--- config.mk ---
export PLATFORM = ihp-sg13g2
export DESIGN_NAME = hamm_tx_ctrl
export DESIGN_NICKNAME = d
export VERILOG_FILES = /design/src/rtl/hamm_tx_ctrl.sv
export SDC_FILE = /design/constraint.sdc
export NUM_CORES = 1
export LEC_CHECK = 0
export ABC_AREA = 1
export BUFFER_PORTS_ARGS = -buffer_cell sg13g2_buf_4
export CAP_MARGIN = 30
export CORE_MARGIN = 20
export CORE_UTILIZATION = 50
export DETAILED_ROUTE_END_ITERATION = 8
export PLACE_DENSITY = 0.81
export SETUP_SLACK_MARGIN = 0.4
export SKIP_CTS_REPAIR_TIMING = 1
export SKIP_LAST_GASP = 1
export SYNTH_ARGS = -nofsm -noshare
export SYNTH_HDL_FRONTEND = slang
export SYNTH_SLANG_ARGS = --single-unit
--- constraint.sdc ---
create_clock -name clk -period 1 [get_ports clk]
set_input_delay 0.25 -clock clk [delete_from_list [all_inputs] [get_ports clk]]
set_output_delay 0.25 -clock clk [all_outputs]
set_load 0.02 [all_outputs]
--- src/rtl/hamm_tx_ctrl.sv ---
// hamm_tx_ctrl
// Sequencing controller for the (7,4) Hamming encoder stage.
// Packs a serial bit stream into nibbles. Each nibble goes to the encoder
// with a one-cycle load strobe. The controller then captures the encoder's
// registered codeword and shifts it out serially. Every output is registered.
//
// Ports:
//   clk, rst_n      clock (rising edge); asynchronous active-low reset
//   clr             synchronous abort: drop the partial nibble or pending codeword
//   bit_in/bit_valid/bit_ready   serial input handshake
//   enc_data        nibble presented to the encoder
//   enc_strobe      encoder load strobe; SUCCESS_LEVEL means "nibble valid"
//   enc_code        registered codeword returned by the encoder
//   tx_bit/tx_valid/tx_ready     serial codeword output handshake
//   tx_sof          high with the first bit of each codeword
//   busy            high in any state other than IDLE
//   frame_cnt       codewords fully transmitted, modulo 256
module hamm_tx_ctrl #(
    parameter logic MSB_FIRST     = 1'b1,
    parameter logic SUCCESS_LEVEL = 1'b1
) (
    input  logic       clk,
    input  logic       rst_n,
    input  logic       clr,
    input  logic       bit_in,
    input  logic       bit_valid,
    output logic       bit_ready,
    output logic [3:0] enc_data,
    output logic       enc_strobe,
    input  logic [6:0] enc_code,
    output logic       tx_bit,
    output logic       tx_valid,
    input  logic       tx_ready,
    output logic       tx_sof,
    output logic       busy,
    output logic [7:0] frame_cnt
);

    typedef enum logic [2:0] {
        S_IDLE,
        S_COLLECT,
        S_STROBE,
        S_CAPTURE,
        S_SHIFT
    } state_e;

    state_e     state_q, state_d;
    logic [2:0] cnt_q, cnt_d;
    logic [3:0] nib_q, nib_d, nib_next;
    logic [3:0] enc_data_q, enc_data_d;
    logic [6:0] sreg_q, sreg_d, sreg_next;
    logic       bit_ready_q, bit_ready_d;
    logic       enc_strobe_q, enc_strobe_d;
    logic       tx_bit_q, tx_bit_d;
    logic       tx_valid_q, tx_valid_d;
    logic       tx_sof_q, tx_sof_d;
    logic       busy_q, busy_d;
    logic [7:0] frame_cnt_q, frame_cnt_d;

    always_comb begin
        // After four shifts the first bit lands in bit 3 (MSB_FIRST) or bit 0.
        nib_next  = MSB_FIRST ? {nib_q[2:0], bit_in} : {bit_in, nib_q[3:1]};
        sreg_next = MSB_FIRST ? {sreg_q[5:0], 1'b0} : {1'b0, sreg_q[6:1]};

        state_d      = state_q;
        cnt_d        = cnt_q;
        nib_d        = nib_q;
        enc_data_d   = enc_data_q;
        sreg_d       = sreg_q;
        bit_ready_d  = bit_ready_q;
        enc_strobe_d = enc_strobe_q;
        tx_bit_d     = tx_bit_q;
        tx_valid_d   = tx_valid_q;
        tx_sof_d     = tx_sof_q;
        frame_cnt_d  = frame_cnt_q;

        case (state_q)
            S_IDLE, S_COLLECT: begin
                if (bit_valid && bit_ready_q) begin
                    nib_d = nib_next;
                    if (cnt_q == 3'd3) begin
                        state_d      = S_STROBE;
                        cnt_d        = '0;
                        enc_data_d   = nib_next;
                        enc_strobe_d = SUCCESS_LEVEL;
                        bit_ready_d  = 1'b0;
                    end else begin
                        state_d = S_COLLECT;
                        cnt_d   = cnt_q + 3'd1;
                    end
                end
            end
            S_STROBE: begin
                state_d      = S_CAPTURE;
                enc_strobe_d = ~SUCCESS_LEVEL;
            end
            S_CAPTURE: begin
                // The encoder latched on the strobe edge, so its codeword is valid now.
                state_d    = S_SHIFT;
                sreg_d     = enc_code;
                tx_bit_d   = MSB_FIRST ? enc_code[6] : enc_code[0];
                tx_valid_d = 1'b1;
                tx_sof_d   = 1'b1;
                cnt_d      = '0;
            end
            S_SHIFT: begin
                if (tx_ready) begin
                    tx_sof_d = 1'b0;
                    if (cnt_q == 3'd6) begin
                        state_d     = S_IDLE;
                        cnt_d       = '0;
                        nib_d       = '0;
                        tx_valid_d  = 1'b0;
                        bit_ready_d = 1'b1;
                        frame_cnt_d = frame_cnt_q + 8'd1;
                    end else begin
                        cnt_d    = cnt_q + 3'd1;
                        sreg_d   = sreg_next;
                        tx_bit_d = MSB_FIRST ? sreg_q[5] : sreg_q[1];
                    end
                end
            end
            default: state_d = S_IDLE;
        endcase

        // Abort overrides any handshake on the same edge.
        if (clr) begin
            state_d      = S_IDLE;
            cnt_d        = '0;
            nib_d        = '0;
            enc_data_d   = enc_data_q;
            sreg_d       = sreg_q;
            bit_ready_d  = 1'b1;
            enc_strobe_d = ~SUCCESS_LEVEL;
            tx_bit_d     = tx_bit_q;
            tx_valid_d   = 1'b0;
            tx_sof_d     = 1'b0;
            frame_cnt_d  = frame_cnt_q;
        end

        busy_d = (state_d != S_IDLE);
    end

    always_ff @(posedge clk or negedge rst_n) begin
        if (!rst_n) begin
            state_q      <= S_IDLE;
            cnt_q        <= '0;
            nib_q        <= '0;
            enc_data_q   <= '0;
            sreg_q       <= '0;
            bit_ready_q  <= 1'b1;
            enc_strobe_q <= ~SUCCESS_LEVEL;
            tx_bit_q     <= 1'b0;
            tx_valid_q   <= 1'b0;
            tx_sof_q     <= 1'b0;
            busy_q       <= 1'b0;
            frame_cnt_q  <= '0;
        end else begin
            state_q      <= state_d;
            cnt_q        <= cnt_d;
            nib_q        <= nib_d;
            enc_data_q   <= enc_data_d;
            sreg_q       <= sreg_d;
            bit_ready_q  <= bit_ready_d;
            enc_strobe_q <= enc_strobe_d;
            tx_bit_q     <= tx_bit_d;
            tx_valid_q   <= tx_valid_d;
            tx_sof_q     <= tx_sof_d;
            busy_q       <= busy_d;
            frame_cnt_q  <= frame_cnt_d;
        end
    end

    assign bit_ready  = bit_ready_q;
    assign enc_data   = enc_data_q;
    assign enc_strobe = enc_strobe_q;
    assign tx_bit     = tx_bit_q;
    assign tx_valid   = tx_valid_q;
    assign tx_sof     = tx_sof_q;
    assign busy       = busy_q;
    assign frame_cnt  = frame_cnt_q;

endmodule
==> summary.txt <==
Outcome
  • Status: finished with violations
  • Violated checks: setup timing

Logic synthesis
  • Post-Syn Area per Cell: ~16 um^2
  • Post-Synthesis Cells: 189
  • Area of the mapped netlist: 2940 um^2
  • Synth top area share: between 50 and 60%
  • Library cell with the highest instance count after synthesis: sg13g2_nand2_1
  • Share of synthesized cell area in and, or, nand and nor gates: between 20 and 30%
  • Syn_nets: 202
  • Most used flip-flop cell after synthesis: sg13g2_dfrbpq_1
  • FF+latch count, synth: 33
  • Post-synthesis share of cell area spent on xor and xnor gates: under 10%
  • Mux cell area share after synthesis: between 2 and 2.5%
  • Combinational family with the most area after synthesis: simple AND/OR/NAND/NOR gates
  • Ranking of synthesized cells by area: sg13g2_dfrbpq_1 55%, sg13g2_nand2_1 13%, sg13g2_o21ai_1 6.2%, sg13g2_inv_1 4.1%, sg13g2_nand3_1 3.4%
  • Count of distinct cell types in the synthesized netlist: 23
  • Register area share after synthesis: a little over half
  • Commonest cells in the synthesized netlist: 52 x sg13g2_nand2_1, 33 x sg13g2_dfrbpq_1, 22 x sg13g2_inv_1, 20 x sg13g2_o21ai_1, 11 x sg13g2_nand3_1
  • Number of warnings reported in the yosys synthesis log: 1
  • Cell type contributing the most total cell area after synthesis: sg13g2_dfrbpq_1
  • Fraction of the mapped netlist area in compound gates: under 10%

Cells and area
  • Area growth from synthesis to layout: 42.0%
  • # diodes: 0
  • Share of the core filled with cells: 76.3%
  • Multi-input gate area in the final layout: between 1000 and 1500 um^2
  • Nets@finish: 289
  • Combined flip-flop and latch cell area: 1650 um^2
  • # fillers: 226
  • Fraction of final layout cells with drive strength greater than 1: a little over a third

Die
  • Initial Util: a little over half
  • DIE WIDTH: 117 um
  • Tap Count: 0
  • Count of boundary I/O pins: 31
  • Die area: around 14000 um^2
  • Height of the die: about 120 um
  • Row count: 19
  • Total core area: between 5000 and 6000 um^2

Timing
  • Number of max-fanout violations in the final report: 0
  • Maximum clock rate: roughly 960 MHz
  • Share of the cycle needed by the critical path after routing: 105%
  • Final setup violating endpoints: 12
  • Count of pins over their slew limit: 0
  • Remaining max-slew budget at the tightest pin: slightly above 90%
  • Post-route worst setup slack: -0.0462 ns
  • Unrepaired setup endpoints after global routing: yes
  • Final setup TNS: -0.154 ns
  • Worst-margin pin slew: 0.175 ns
  • Final Skew: 0.00653 ns
  • Number of endpoints with negative hold slack in the final report: 0
  • Time the final worst path needs with I/O delays and setup: 1.05 ns

Pwr
  • Total leakage power: ~120 nW
  • Pwr Total: roughly 4.0 mW
  • Pwr per Cell Area: about 950 nW/um^2
  • Maximum VDD drop: 9.45 mV

Worst hold path
  • Hold/Removal Path Class: primary input to flip-flop
  • Hold path depth: 3

Clocking
  • Clock transition at the registers of the reported paths: around 0.040 ns
  • Root buffer cell: sg13g2_buf_4
  • Clk sinks: 33
  • Deepest clock path buffer count: 2
  • CTS tree: done
  • H-tree depth: 3
  • Latest clock arrival within the worst-skew pair: 0.22 ns
  • Total clock buffers created by CTS: 9

Route
  • Routed wire length: 5800 um
  • Routed length on Metal2: between 3000 and 4000 um
  • Via count normalized by instance count: about 5.3
  • Iter 0 DRT Violations: between 60 and 70
  • Total length of routed Metal4 wires: around 160 um
  • WL/cell: ~21 um
  • Metal3 wirelength from detailed routing: 2280 um
  • Remaining routing DRC violations: 0
  • Detailed-router iteration count before antenna repair: 4
  • Detailed-route via count: 1476
  • Antenna violation net count after detailed routing: 0

Flow run
  • Max-capacitance violation count: 0

Placed design
  • Final GP Congestion: ~0.48
  • HPWL reported at the end of detailed placement: between 3000 and 4000 um
  • Count of input and output buffers: 30

Global routing
  • Total global-route track usage: under 10%
  • Initial antenna violation count: 0
  • Largest net degree at the start of global routing: 9
  • Number of global-route vias before repair: about 1300
  • Global-route wire length before repair: a little under 8000 um
  • Overflow left after global routing: 0

Worst setup path
  • Largest driver fanout on the critical path: 5
  • Required time of the critical path: ~1.1 ns
  • Data arrival time at the worst-slack endpoint: roughly 1.1 ns
  • Cell count of the worst reg-to-reg path: 6
  • Crit start category: flip-flop
  • Type of element capturing the critical path: flip-flop
  • Class of the most critical setup path: flip-flop to flip-flop
==> metrics by stage <==
step	std cells	area [um^2]	hold slack, ns	setup WS (ns)
5_1_grt	281	4180	0.186	-0.129
4_1_cts	253	3710	0.195	-0.0275
2_1_floorplan	189	2990	0.267	0.0405
6_report	281	4180	0.204	-0.0462
3_5_place_dp	237	3540	0.281	-0.0251
3_3_place_gp	237	3540	0.279	0.00640
==> final timing paths <==
kind	start	to	slack (ns)
worst min-delay path	bit_in	nib_q[0]	0.20
worst max register to register	state_q[1]	frame_cnt[3]	-0.05
max in group asynchronous	rst_n	sreg_q[3]	0.56
worst max-delay path	state_q[1]	frame_cnt[3]	-0.05
min in group asynchronous	rst_n	cnt_q[0]	0.24
worst min register to register	sreg_q[1]	sreg_q[1]	0.29
==> cells in the final DEF, fill, tap and decap left out <==
cell / Yosys / routed
sg13g2_nand2_1: 52 / 43
sg13g2_buf_1: 1 / 35
sg13g2_inv_1: 22 / 26
sg13g2_buf_4: 2 / 25
sg13g2_o21ai_1: 20 / 20
sg13g2_dfrbpq_2: 0 / 20
sg13g2_buf_8: 0 / 18
sg13g2_dfrbpq_1: 33 / 13
sg13g2_nand2_2: 3 / 12
sg13g2_nand3_1: 11 / 11
sg13g2_buf_2: 0 / 10
sg13g2_nor2_2: 2 / 6
sg13g2_nor2_1: 10 / 6
sg13g2_inv_2: 3 / 5
sg13g2_nand2b_1: 5 / 5
sg13g2_a21oi_1: 4 / 4
sg13g2_mux2_1: 4 / 4
sg13g2_xnor2_1: 3 / 3
sg13g2_xor2_1: 3 / 3
sg13g2_nand3b_1: 2 / 2
sg13g2_inv_4: 1 / 2
sg13g2_nor3_2: 1 / 2
sg13g2_nor2b_1: 3 / 2
sg13g2_nand4_1: 2 / 2
sg13g2_nor2b_2: 0 / 1
sg13g2_a22oi_1: 1 / 1
==> cells by family after synthesis <==
group,after synthesis
simple gates,92
mux,4
buf+inv,29
flops,33
compound gates,25
xor+xnor,6
==> sequential cells by signal (all words and copies together), names as in the netlist <==
register and flops:
tx_sof 1, tx_bit 1, bit_ready 1, nib_q 3, sreg_q 6, enc_strobe 1
busy 1, state_q 3, frame_cnt 8, tx_valid 1, cnt_q 3, enc_data 4
==> power by group <==
group	switching [mW]	total, mW	internal, mW
clock	0.331	0.681	0.351
combinational	0.416	0.923	0.506
sequential	0.137	2.37	2.24
total	0.884	3.98	3.09
==> area by class of cell <==
class / instances / area share, %
flip-flops and latches: 33 / 39.5
clock inverters: 7 / 0.911
inverters: 26 / 3.86
multi-input cells: 127 / 28.6
repair buffers: 79 / 24.0
clock buffers: 9 / 3.13
==> metal layers <==
metal	share of wire (%)	track usage (%)	up-vias
Metal4	2.8	0.104	0
Metal3	39	7.79	27
Metal5	0	0	-
Metal1	-	-	805
Metal2	58	13.9	644
==> critical path: stages (launching register included) <==
cell and delay (ns):
sg13g2_dfrbpq_2 0.22, sg13g2_nor3_2 0.18, sg13g2_nand2_2 0.09, sg13g2_nor2_2 0.10, sg13g2_buf_1 0.09, sg13g2_nand3b_1 0.12, sg13g2_xnor2_1 0.12
Note: power is estimated with default switching activity, not from simulation.
